File: config.mk
export PLATFORM = ihp-sg13g2
export DESIGN_NAME = seq_divider8
export DESIGN_NICKNAME = d
export VERILOG_FILES = /design/src/rtl/seq_divider8_pkg.sv /design/src/rtl/seq_divider8_sub_borrow9.sv /design/src/rtl/seq_divider8.sv
export SDC_FILE = /design/constraint.sdc
export NUM_CORES = 1
export LEC_CHECK = 0
export ABC_AREA = 1
export BUFFER_PORTS_ARGS = -buffer_cell sg13g2_buf_2
export CELL_PAD_IN_SITES_DETAIL_PLACEMENT = 1
export CELL_PAD_IN_SITES_GLOBAL_PLACEMENT = 2
export CORE_UTILIZATION = 33
export DETAILED_ROUTE_END_ITERATION = 7
export PLACE_DENSITY_LB_ADDON = 0.3
export SLEW_MARGIN = 20
export SYNTH_ARGS = -nofsm -noshare
export SYNTH_HDL_FRONTEND = slang
export SYNTH_SLANG_ARGS = --single-unit
File: constraint.sdc
create_clock -name CLK -period 2.25 [get_ports CLK]
set_input_delay 0.3375 -clock CLK [delete_from_list [all_inputs] [get_ports CLK]]
set_output_delay 0.3375 -clock CLK [all_outputs]
set_load 0.05 [all_outputs]
File: src/rtl/seq_divider8_pkg.sv
// Shared definitions for the iterative restoring divider: FSM states and default width.
package seq_divider8_pkg;

    localparam int unsigned DIV_WIDTH = 8;

    typedef enum logic [1:0] {
        S_IDLE   = 2'd0,
        S_CALC   = 2'd1,
        S_FINISH = 2'd2
    } state_t;

endpackage

File: src/rtl/seq_divider8_sub_borrow9.sv
// Combinational N-bit subtractor: diff = a - b, borrow set when a < b.
module sub_borrow9 #(
    parameter int unsigned N = 9
) (
    input  logic [N-1:0] a,
    input  logic [N-1:0] b,
    output logic [N-1:0] diff,
    output logic         borrow
);

    assign {borrow, diff} = {1'b0, a} - {1'b0, b};

endmodule

File: src/rtl/seq_divider8.sv
// Iterative unsigned restoring divider: one quotient bit per clock, START/DONE handshake.
module seq_divider8
    import seq_divider8_pkg::*;
#(
    parameter int unsigned WIDTH = DIV_WIDTH
) (
    input  logic             CLK,
    input  logic             RESET,
    input  logic             START,
    input  logic [WIDTH-1:0] DIVIDEND,
    input  logic [WIDTH-1:0] DIVISOR,
    output logic [WIDTH-1:0] QUOTIENT,
    output logic [WIDTH-1:0] REMAINDER,
    output logic             BUSY,
    output logic             DONE,
    output logic             DIV_BY_ZERO
);

    localparam int unsigned CW = (WIDTH > 1) ? $clog2(WIDTH) : 1;

    state_t           state, state_nx;
    logic [WIDTH-1:0] d, q, r;
    logic [CW-1:0]    cnt;
    logic [WIDTH:0]   t, diff, r_nx;
    logic [WIDTH-1:0] q_nx;
    logic             borrow, last, accept, zero_div;
    logic             unused_msb;

    assign t = {r, q[WIDTH-1]};

    sub_borrow9 #(.N(WIDTH + 1)) u_sub (
        .a      (t),
        .b      ({1'b0, d}),
        .diff   (diff),
        .borrow (borrow)
    );

    assign q_nx     = {q[WIDTH-2:0], ~borrow};
    assign r_nx     = borrow ? t : diff;
    // a restored partial remainder is always below the divisor, so its top bit is always 0
    assign unused_msb = r_nx[WIDTH];
    assign last     = (cnt == CW'(WIDTH - 1));
    assign accept   = START && (state == S_IDLE || state == S_FINISH);
    assign zero_div = (DIVISOR == '0);

    always_comb begin
        state_nx = state;
        case (state)
            S_IDLE, S_FINISH: begin
                if (START)
                    state_nx = zero_div ? S_FINISH : S_CALC;
                else
                    state_nx = S_IDLE;
            end
            S_CALC: begin
                if (last)
                    state_nx = S_FINISH;
            end
            default: state_nx = S_IDLE;
        endcase
    end

    always_ff @(posedge CLK) begin
        if (RESET) begin
            state <= S_IDLE;
            d     <= '0;
            q     <= '0;
            r     <= '0;
            cnt   <= '0;
        end else begin
            state <= state_nx;
            if (accept && !zero_div) begin
                d   <= DIVISOR;
                q   <= DIVIDEND;
                r   <= '0;
                cnt <= '0;
            end else if (state == S_CALC) begin
                q   <= q_nx;
                r   <= r_nx[WIDTH-1:0];
                cnt <= cnt + 1'b1;
            end
        end
    end

    // DONE is registered from FINISH, so it trails the result load by one edge
    always_ff @(posedge CLK) begin
        if (RESET) begin
            QUOTIENT    <= '0;
            REMAINDER   <= '0;
            BUSY        <= 1'b0;
            DONE        <= 1'b0;
            DIV_BY_ZERO <= 1'b0;
        end else begin
            DONE <= (state == S_FINISH);
            BUSY <= (state_nx == S_CALC);
            if (accept && zero_div) begin
                QUOTIENT    <= '1;
                REMAINDER   <= DIVIDEND;
                DIV_BY_ZERO <= 1'b1;
            end else if (accept) begin
                DIV_BY_ZERO <= 1'b0;
            end else if (state == S_CALC && last) begin
                QUOTIENT  <= q_nx;
                REMAINDER <= r_nx[WIDTH-1:0];
            end
        end
    end

endmodule

==> flow_summary_export.csv, run 1 <==
group,metric,value,unit
timing,setup_violations,0,
power,powerDensity,341.6,nW/µm²
timing,tns,0,ns
power,power.total,1.757,mW
global_route,busiest_layer,"Metal2",
worst_setup_path,start_kind,"flip-flop",
clock_tree,cts_resized,0,
clock_tree,cts_buffers,9,
die,core,12470,µm²
global_route,grtUsagemetal4,0,%
clock_tree,cts_setup_buffers,0,
timing,fin_ws,0.5721,ns
layout,nFillCells,913,
detailed_routing,wl,9009,µm
placed_design,dpl_worst_slack,0.4864,ns
timing,finalHoldViolations,0,
clock_tree,ctsLongestPathBuffers,2,
synth,syn_area_per_cell,15.51,µm²
detailed_routing,dr.first_iter.drc_count,59,
clock_tree,holdBufCountCts,0,
synth,synth_commonest_cells,"47 x dfrbpq_1, 39 x a21oi_1, 34 x inv_1",
worst_setup_path,cp_max_fo,8,
worst_setup_path,worstPathCellList,"nor2_2 -> o21ai_1 -> nand2_1 -> nand2_2 -> nand2_2 -> nand2_2 -> nand2_2 -> nand2_2 -> nand2_2 -> nand3_1 -> nand3_1 -> buf_1 -> nand3_1 -> nand3_1 -> a21oi_1",
layout,fin_nets,397,
worst_setup_path,r2r_setup_slack,0.57,ns
timing,drv_slew,0,
clock_tree,root_buffer,"buf_4",
timing,grt_setup_unrepaired,"no",
worst_setup_path,crit_slowest_cell,"dfrbpq_1",
global_route,grt_max_degree,9,
clock_tree,cts_sinks,47,
synth,syn_area,4296,µm²
detailed_routing,drtPass1Iterations,4,
synth,yosysMostFrequentCell,"dfrbpq_1",
timing,tightest_slew,0.3312,ns
die,tapCellCount,0,
worst_setup_path,max_stage_delay,0.25,ns
global_route,use_metal3,9.139,%
global_route,grt_overflow,0,
global_route,grt_pass1_wl,14150,µm
timing,fin_skew,0.005559,ns
timing,drv_fanout,0,
power,peakVddDrop,0.004566,V
min_path,hold_class,"reg2reg",
synth,synthDistinctLibCells,23,
die,die_w,149.1,µm
worst_setup_path,critPathCaptureType,"flip-flop",
synth,synth_cells,277,
detailed_routing,routed_via_density,5.345,
worst_setup_path,crit_buf_inv,1,
synth,yosys_warnings,1,
placed_design,portBuffers,37,
clock_tree,path_clk_slew,0.05,ns
synth,synth_top_flop_cell,"dfrbpq_1",
die,io-pin-count,38,
layout,area_growth,19.72,%
synth,synth_top_area_share,53.60,%
job,maxCapViolations,0,
synth,seq_area_frac_synth,53.60,%
clock_tree,clk_latency,0.23,ns
worst_setup_path,cp_common_cell,"nand2_2",
detailed_routing,drtAntennaViolNets,0,
worst_setup_path,cp.required,2.35,ns
timing,clock.fmax,596.0,MHz
global_route,antenna_found_initial,0,
detailed_routing,avgRoutedWirePerCell,23.90,µm
synth,synth_seq_cells,47,
power,power.static_leakage,439.7,nW
detailed_routing,drc,0,
global_route,grtUsagemetal2,14.59,%
synth,synth.largest_area_cell,"dfrbpq_1",
run_status,status,"finished, final reports clean",
layout,antenna_cells,0,
timing,post-route-period-util,74.57,%
worst_setup_path,critPathTopFamily,"simple AND/OR/NAND/NOR gates",
detailed_routing,dr_total_vias,2015,
global_route,first_global_vias,2198,
die,row_count,29,
die,die_area,22230,µm²
timing,fin_crit,1.678,ns
clock_tree,cts_tree,"done",
synth,netlist_top_cells_area,"dfrbpq_1 54%, a21oi_1 8.2%, nand2_1 5.4%",
layout,drive_above_1_share,15.12,%
die,die_h,149.1,µm
timing,whs,0.2935,ns
placed_design,gp_congestion,0.4612,
worst_setup_path,path_class,"reg2reg",
worst_setup_path,cp.arrival,1.78,ns
timing,max_slew_margin,86.79,%
placed_design,place_hpwl,7407,µm
die,start_util,34.45,%
global_route,grt_usage,5.784,%
clock_tree,htreeDepth,3,
-- where the power goes --
part           switching, mW  internal, mW
logic                  0.155        0.0817
clock network          0.184         0.149
registers             0.0174          1.17
total                  0.356          1.40
-- placed cells by master, fill, tap and decap left out --
cell type / netlist / final
or2_1: 1 / 1
xnor2_1: 11 / 11
nor2b_1: 3 / 3
nor2_1: 14 / 14
o21ai_1: 25 / 25
buf_4: 1 / 9
nor4_1: 3 / 3
nor2_2: 3 / 3
tiehi: 1 / 47
nand3_1: 19 / 19
nor3_1: 6 / 6
nand2_2: 7 / 7
xor2_1: 1 / 1
dfrbpq_1: 47 / 47
buf_1: 9 / 18
and2_1: 2 / 2
inv_1: 34 / 35
a21oi_1: 39 / 39
buf_2: 1 / 37
and3_1: 1 / 1
nand2_1: 32 / 32
a22oi_1: 16 / 16
a21oi_2: 1 / 1
-- metrics by stage --
step	utilization (%)	instances	instance area, µm²
floorplan	-	323	4630
global placement	40.16	367	5008
detailed placement	40.16	367	5008
CTS	41.25	377	5144
global route	41.25	377	5144
finish	41.25	377	5144
-- per-layer routing --
metal   up-vias  wire, µm
Metal2      884      5021
Metal4        0        41
Metal5        -         0
Metal3       12      3946
Metal1     1119         -
-- state kept, by name (all words and copies together) (netlist names) --
register / count
BUSY: 1
cnt: 3
DONE: 1
REMAINDER: 8
state: 1
q: 8
r: 8
d: 8
QUOTIENT: 8
DIV_BY_ZERO: 1
-- final cells by class --
cell class | count | area (µm²) | area share [%]
sequential | 47 | 2302 | 44.76
multi-input combinational | 184 | 1713 | 33.30
timing repair buffer | 55 | 466.3 | 9.065
tie | 47 | 341.1 | 6.631
inverter | 34 | 185.1 | 3.598
clock buffer | 9 | 130.6 | 2.540
clock inverter | 1 | 5.443 | 0.1058
-- logic make-up (layout without fill, tap and decap cells) --
logic type	count (synthesis)	in the layout	synth area share, %
other	1	47	0.1689
flip-flops	47	47	53.60
AO/OA/AOI/OAI	81	81	17.89
buffers and inverters	45	99	6.378
AND/OR/NAND/NOR	91	91	17.91
XOR/XNOR	12	12	4.055
-- path summary, 6_finish.rpt --
kind	endpoint	cells after the start	start
setup reg to reg	REMAINDER[4]$_SDFFE_PP0P_	15	q[7]$_SDFFE_PP0P_
setup / recovery	REMAINDER[4]$_SDFFE_PP0P_	15	q[7]$_SDFFE_PP0P_
hold / removal	DONE$_SDFF_PP0_	1	state[1]$_SDFF_PP0_
hold reg to reg	DONE$_SDFF_PP0_	1	state[1]$_SDFF_PP0_
Note: power is estimated with default switching activity, not from simulation.
==> run 2: changes to the inputs <==
- clock period: 2.25 -> 1.4 ns (I/O delays scaled with it)
==> run 2 against run 1 <==
Net effect:
- the flow now finishes with violations (negative setup slack)
- maximum frequency is 13% higher
- count of clock-buffer cells in the layout stayed put
- setup slack worse by 0.66 ns
- critical path depth is 1 higher
- register-to-register slack worse by 0.66 ns
- clock power is 67% higher
- non-clock buffer count is 43 higher
- clock skew hardly changed
- die area stayed put
- final area is 9.5% higher
==> flow_summary_export.csv, run 2 (synthesis results as in run 1) <==
group,metric,value,unit
layout,stdcell_count,420,
placed_design,gp_congestion,0.4618,
timing,tns,-0.5310,ns
global_route,grt_max_degree,9,
timing,fin_ws,-0.08762,ns
worst_setup_path,critPathCaptureType,"flip-flop",
worst_setup_path,critPathTopFamily,"simple AND/OR/NAND/NOR gates",
timing,finalHoldViolations,0,
layout,drive_above_1_share,20.71,%
worst_setup_path,max_stage_delay,0.19,ns
timing,fin_crit,1.488,ns
placed_design,place_inst,385,
run_status,status,"finished, violations left",
detailed_routing,routed_via_density,5.283,
min_path,hold_class,"in2reg",
power,p_sw_share,22.06,%
clock_tree,clk_latency,0.23,ns
power,internal_power,2.362,mW
timing,tightest_slew,0.3747,ns
die,die_area,22230,µm²
layout,final_common_cell,"buf_1",
detailed_routing,drtPass1Iterations,4,
detailed_routing,avgRoutedWirePerCell,23.25,µm
layout,post-route-util,45.15,%
worst_setup_path,cp_common_cell,"nand2_2",
layout,design_area,5630,µm²
power,switchingPower,0.6687,mW
layout,fin_nets,440,
timing,clock.fmax,672.2,MHz
worst_setup_path,cp.required,1.51,ns
global_route,antenna_found_initial,0,
die,tapCellCount,0,
die,core,12470,µm²
worst_setup_path,crit_slowest_cell,"dfrbpq_2",
run_status,violations,"negative setup slack",
detailed_routing,wl,9764,µm
clock_tree,root_buffer,"buf_4",
power,peakVddDrop,0.007025,V
clock_tree,htreeDepth,3,
worst_setup_path,path_class,"reg2reg",
timing,whs,0.1596,ns
timing,grt_setup_unrepaired,"yes",
worst_setup_path,crit_buf_inv,2,
power,power.total,3.032,mW
clock_tree,ctsLongestPathBuffers,2,
clock_tree,holdBufCountCts,0,
layout,area_growth,31.04,%
timing,post-route-period-util,106.3,%
detailed_routing,wl_metal2,5487,µm
power,p_comb_share,18.7,%
clock_tree,cts_buffers,9,
die,start_util,34.45,%
timing,setup_violations,15,
worst_setup_path,worstPathCellList,"inv_2 -> nor2_2 -> o21ai_1 -> nand2_1 -> nand2_2 -> nand2_2 -> nand2_2 -> nand2_2 -> nand2_2 -> nand2_2 -> nand3_1 -> nand3_1 -> buf_4 -> nand3_1 -> nand3_1 -> a21oi_2",
timing,drv_slew,0,
timing,drv_fanout,0,
placed_design,place_hpwl,7708,µm
detailed_routing,dr_wl_metal4,219,µm
placed_design,place_area,5200,µm²
layout,final_cell_mix,"51 x buf_1, 47 x tiehi, 45 x dfrbpq_1",
worst_setup_path,cp_max_fo,8,
detailed_routing,dr.first_iter.drc_count,137,
worst_setup_path,start_kind,"flip-flop",
timing,max_slew_margin,85.06,%
clock_tree,cts_tree,"done",
clock_tree,cts_sinks,47,
global_route,grt_overflow,0,
job,maxCapViolations,0,
worst_setup_path,cp.arrival,1.60,ns
die,die_w,149.1,µm
detailed_routing,metal3_length,4057,µm
power,pwr-share-seq,62.9,%
power,power.static_leakage,412.4,nW
detailed_routing,drc,0,
die,io-pin-count,38,
die,die_h,149.1,µm
placed_design,portBuffers,37,
power,pwr-share-clk,18.4,%
clock_tree,path_clk_slew,0.05,ns
detailed_routing,drtAntennaViolNets,0,
detailed_routing,dr_total_vias,2219,
layout,antenna_cells,0,
power,powerDensity,538.5,nW/µm²
global_route,grt_usage,6.184,%
timing,fin_skew,0.005167,ns
die,row_count,29,
global_route,first_global_vias,2343,
placed_design,dpl_worst_slack,-0.08588,ns
global_route,grt_pass1_wl,15250,µm
run 2: repair_timing:
action                     in CTS  in global routing
setup buffers                  14                 11
pin swaps                      10                 15
resized for setup               5                 20
setup endpoints to repair      16                 18
run 2: power groups by stage:
stage / clock, mW / combinational, mW / sequential [mW]
after detailed placement: 0 / 0.446 / 1.93
after CTS: 0.564 / 0.488 / 1.91
after global routing: 0.609 / 0.635 / 1.91
final: 0.557 / 0.567 / 1.91
after global placement: 0 / 0.441 / 1.93
after floorplan: 0 / 0.276 / 1.93
run 2: layout make-up:
cell class | instances | area, µm²
Clock buffer | 9 | 130.6
Clock inverter | 1 | 5.443
Fill cell | 904 | 6840
Inverter | 34 | 188.7
Multi-Input combinational cell | 184 | 1793
Sequential cell | 47 | 2306
Tie cell | 47 | 341.1
Timing Repair Buffer | 98 | 865.5
run 2: worst register-to-register path: cells and delay by family (launching register included):
family / cells / stage delay (ns)
buffers and inverters: 2 / 0.18
AOI/OAI and AO/OA: 2 / 0.21
and+or+nand+nor: 12 / 0.78
DFF: 1 / 0.19
run 2: final timing paths:
path,start,to,slack [ns],cells past startpoint
max,d[0]$_SDFFE_PP0P_,REMAINDER[3]$_SDFFE_PP0P_,-0.09,16
min,DIVISOR[3],d[3]$_SDFFE_PP0P_,0.16,3
max reg2reg,d[0]$_SDFFE_PP0P_,REMAINDER[3]$_SDFFE_PP0P_,-0.09,16
min reg2reg,state[1]$_SDFF_PP0_,DONE$_SDFF_PP0_,0.29,1
run 2: layer usage:
layer   vias up  part of all wire [%]  global-route usage, %
Metal1     1210                     -                      -
Metal5        -                     0                      0
Metal2      976                    56                  15.84
Metal4        0                   2.2                 0.3105
Metal3       33                    42                  9.347
==> run 3: changes to the inputs <==
- ABC_AREA: 1 -> default
==> run 3 against run 2 <==
Net effect:
- critical endpoint is now r[5]$_SDFFE_PP0P_
- core utilization fell by 0.62 points
- highest routed layer unchanged
- maximum frequency down 2.5%
- global-route usage increased by 0.93 points
- clock power is 14% higher
- the run still ends with negative setup slack unresolved
==> flow_summary_export.csv, run 3 <==
group,metric,value,unit
synth,synth-compound-area-share,13.85,%
layout,area_growth,31.11,%
detailed_routing,drtPass1Iterations,4,
worst_setup_path,crit_slowest_cell,"dfrbpq_1",
detailed_routing,routed_via_density,5.591,
synth,synth_top_area_share,45.44,%
detailed_routing,dr_wl_metal4,150,µm
power,power.total,3.032,mW
die,start_util,33.96,%
power,pwr-share-clk,20.9,%
global_route,grt_usage,7.110,%
run_status,violations,"negative setup slack",
die,core,14920,µm²
timing,post-route-period-util,109.0,%
global_route,grt_max_degree,9,
layout,final_cell_mix,"83 x buf_1, 55 x buf_2, 47 x tiehi",
layout,multi_input_area,2566,µm²
worst_setup_path,critPathTopFamily,"simple AND/OR/NAND/NOR gates",
job,maxCapViolations,0,
timing,drv_fanout,0,
die,io-pin-count,38,
worst_setup_path,cp.required,1.53,ns
detailed_routing,dr_total_vias,2874,
worst_setup_path,path_class,"reg2reg",
layout,regArea,2308,µm²
clock_tree,clk_latency,0.24,ns
synth,yosys_warnings,1,
detailed_routing,dr.first_iter.drc_count,140,
synth,synth_comb_area_leader,"simple AND/OR/NAND/NOR gates",
clock_tree,cts_sinks,47,
synth,synthDistinctLibCells,34,
global_route,grt_pass1_wl,20530,µm
worst_setup_path,max_stage_delay,0.19,ns
die,die_area,25260,µm²
die,die_h,158.9,µm
timing,fin_ws,-0.1256,ns
synth,netlist_top_cells_area,"dfrbpq_1 45%, nand3_1 6.6%, nand2_1 5.3%",
worst_setup_path,crit_buf_inv,4,
layout,final_common_cell,"buf_1",
placed_design,place_area,6234,µm²
clock_tree,ctsLongestPathBuffers,2,
layout,fin_nets,528,
clock_tree,root_buffer,"buf_4",
layout,post-route-util,44.53,%
power,switchingPower,0.6495,mW
synth,synthMuxAreaShare,2.542,%
synth,syn_area_per_cell,15.04,µm²
min_path,hold_class,"in2reg",
detailed_routing,wl_metal2,7059,µm
power,p_comb_share,16.8,%
worst_setup_path,critPathCaptureType,"flip-flop",
global_route,first_global_vias,3066,
timing,grt_setup_unrepaired,"yes",
timing,finalHoldViolations,0,
power,powerDensity,456.4,nW/µm²
layout,design_area,6644,µm²
power,internal_power,2.382,mW
clock_tree,cts_tree,"done",
synth,yosysMostFrequentCell,"dfrbpq_1",
timing,max_slew_margin,85.92,%
placed_design,place_hpwl,10250,µm
synth,seq_area_frac_synth,45.44,%
synth,syn_area,5068,µm²
die,die_w,158.9,µm
power,p_sw_share,21.42,%
timing,fin_skew,0.01068,ns
run_status,status,"finished, violations left",
worst_setup_path,cp_max_fo,3,
worst_setup_path,cp.arrival,1.66,ns
detailed_routing,drtAntennaViolNets,0,
worst_setup_path,start_kind,"flip-flop",
worst_setup_path,worstPathCellList,"nor2b_2 -> a221oi_1 -> buf_2 -> buf_1 -> buf_8 -> buf_8 -> or2_2 -> a221oi_1 -> nand3_1 -> nand4_1 -> and4_1",
die,tapCellCount,0,
global_route,antenna_found_initial,0,
clock_tree,htreeDepth,3,
global_route,grt_overflow,0,
synth,synth-xor-area-share,2.005,%
power,power.static_leakage,495.1,nW
synth,synth.largest_area_cell,"dfrbpq_1",
detailed_routing,avgRoutedWirePerCell,25.03,µm
die,row_count,32,
timing,fin_crit,1.526,ns
timing,tns,-1.462,ns
detailed_routing,metal3_length,5656,µm
layout,nFillCells,1107,
layout,antenna_cells,0,
clock_tree,cts_buffers,9,
synth,synth_seq_cells,47,
power,peakVddDrop,0.005417,V
layout,drive_above_1_share,17.12,%
detailed_routing,drc,0,
power,pwr-share-seq,62.3,%
timing,tightest_slew,0.3531,ns
timing,setup_violations,18,
clock_tree,holdBufCountCts,0,
timing,clock.fmax,655.5,MHz
timing,drv_slew,0,
clock_tree,path_clk_slew,0.06,ns
synth,synth_cells,337,
placed_design,gp_congestion,0.5008,
detailed_routing,wl,12870,µm
synth,synth_top_flop_cell,"dfrbpq_1",
synth,synth_commonest_cells,"47 x dfrbpq_1, 37 x nand2_1, 37 x nand3_1",
synth,synthSimpleGateAreaFrac,31.30,%
placed_design,portBuffers,37,
timing,whs,0.1627,ns
==> run 3: cell types whose count changed after synthesis, sizes merged, moves of 10 or more <==
cell,previous run,this run
a21oi,40,23
o21ai,25,15
inv,34,10
buf,11,24
nand3,19,37
nor3,6,18
==> run 3: tightest hold or removal path, stage by stage <==
cell     delay (ns)
buf_2          0.06
nand2_1        0.04
a21oi_1        0.05
==> run 3: final timing paths <==
kind | slack (ns) | start | cells past startpoint | to
worst max-delay path | -0.13 | d[0]$_SDFFE_PP0P_ | 11 | r[5]$_SDFFE_PP0P_
worst min-delay path | 0.16 | DIVISOR[5] | 3 | d[5]$_SDFFE_PP0P_
worst max register to register | -0.13 | d[0]$_SDFFE_PP0P_ | 11 | r[5]$_SDFFE_PP0P_
worst min register to register | 0.30 | state[1]$_SDFF_PP0_ | 2 | DONE$_SDFF_PP0_
==> run 3: kinds of logic after synthesis <==
logic type / after synthesis
DFF: 47
buffers and inverters: 34
xor gates and xnor gates: 7
other: 1
and+or+nand+nor: 174
muxes: 7
AOI/OAI and AO/OA: 67
==> run 3: layout make-up <==
| type | count | share of cell area [%] |
|---|---|---|
| clock buffers | 15 | 2.622 |
| clock inverters | 1 | 0.08192 |
| inverters | 10 | 0.8192 |
| multi-input cells | 255 | 38.61 |
| flip-flops and latches | 47 | 34.74 |
| tie cells | 47 | 5.134 |
| repair buffers | 139 | 18.00 |
==> run 3: metal layers <==
| layer | part of all wire [%] | track usage [%] |
|---|---|---|
| Metal2 | 55 | 18.33 |
| Metal3 | 44 | 11.00 |
| Metal4 | 1.2 | 0 |
| Metal5 | 0 | 0 |
==> run 3: what timing repair did <==
item | 4_1_cts | 5_1_grt
hold endpoints to repair | 0 | 0
setup buffers | 11 | 8
setup endpoints to repair | 18 | 18
resized for setup | 13 | 4
pin swaps | 25 | 16
==> run 3: stage by stage <==
step,worst slack [ns],std cells
finish,-0.1256,514
global route,-0.2523,514
CTS,-0.07748,506
global placement,-0.1083,480
detailed placement,-0.2067,480
floorplan,-0.04937,383
==> run 3: power groups by stage <==
stage / combinational (mW) / clock (mW) / sequential [mW]
global route: 0.564 / 0.716 / 1.89
global placement: 0.429 / 0 / 1.91
detailed placement: 0.442 / 0 / 1.92
floorplan: 0.251 / 0 / 1.92
CTS: 0.479 / 0.662 / 1.89
finish: 0.509 / 0.634 / 1.89
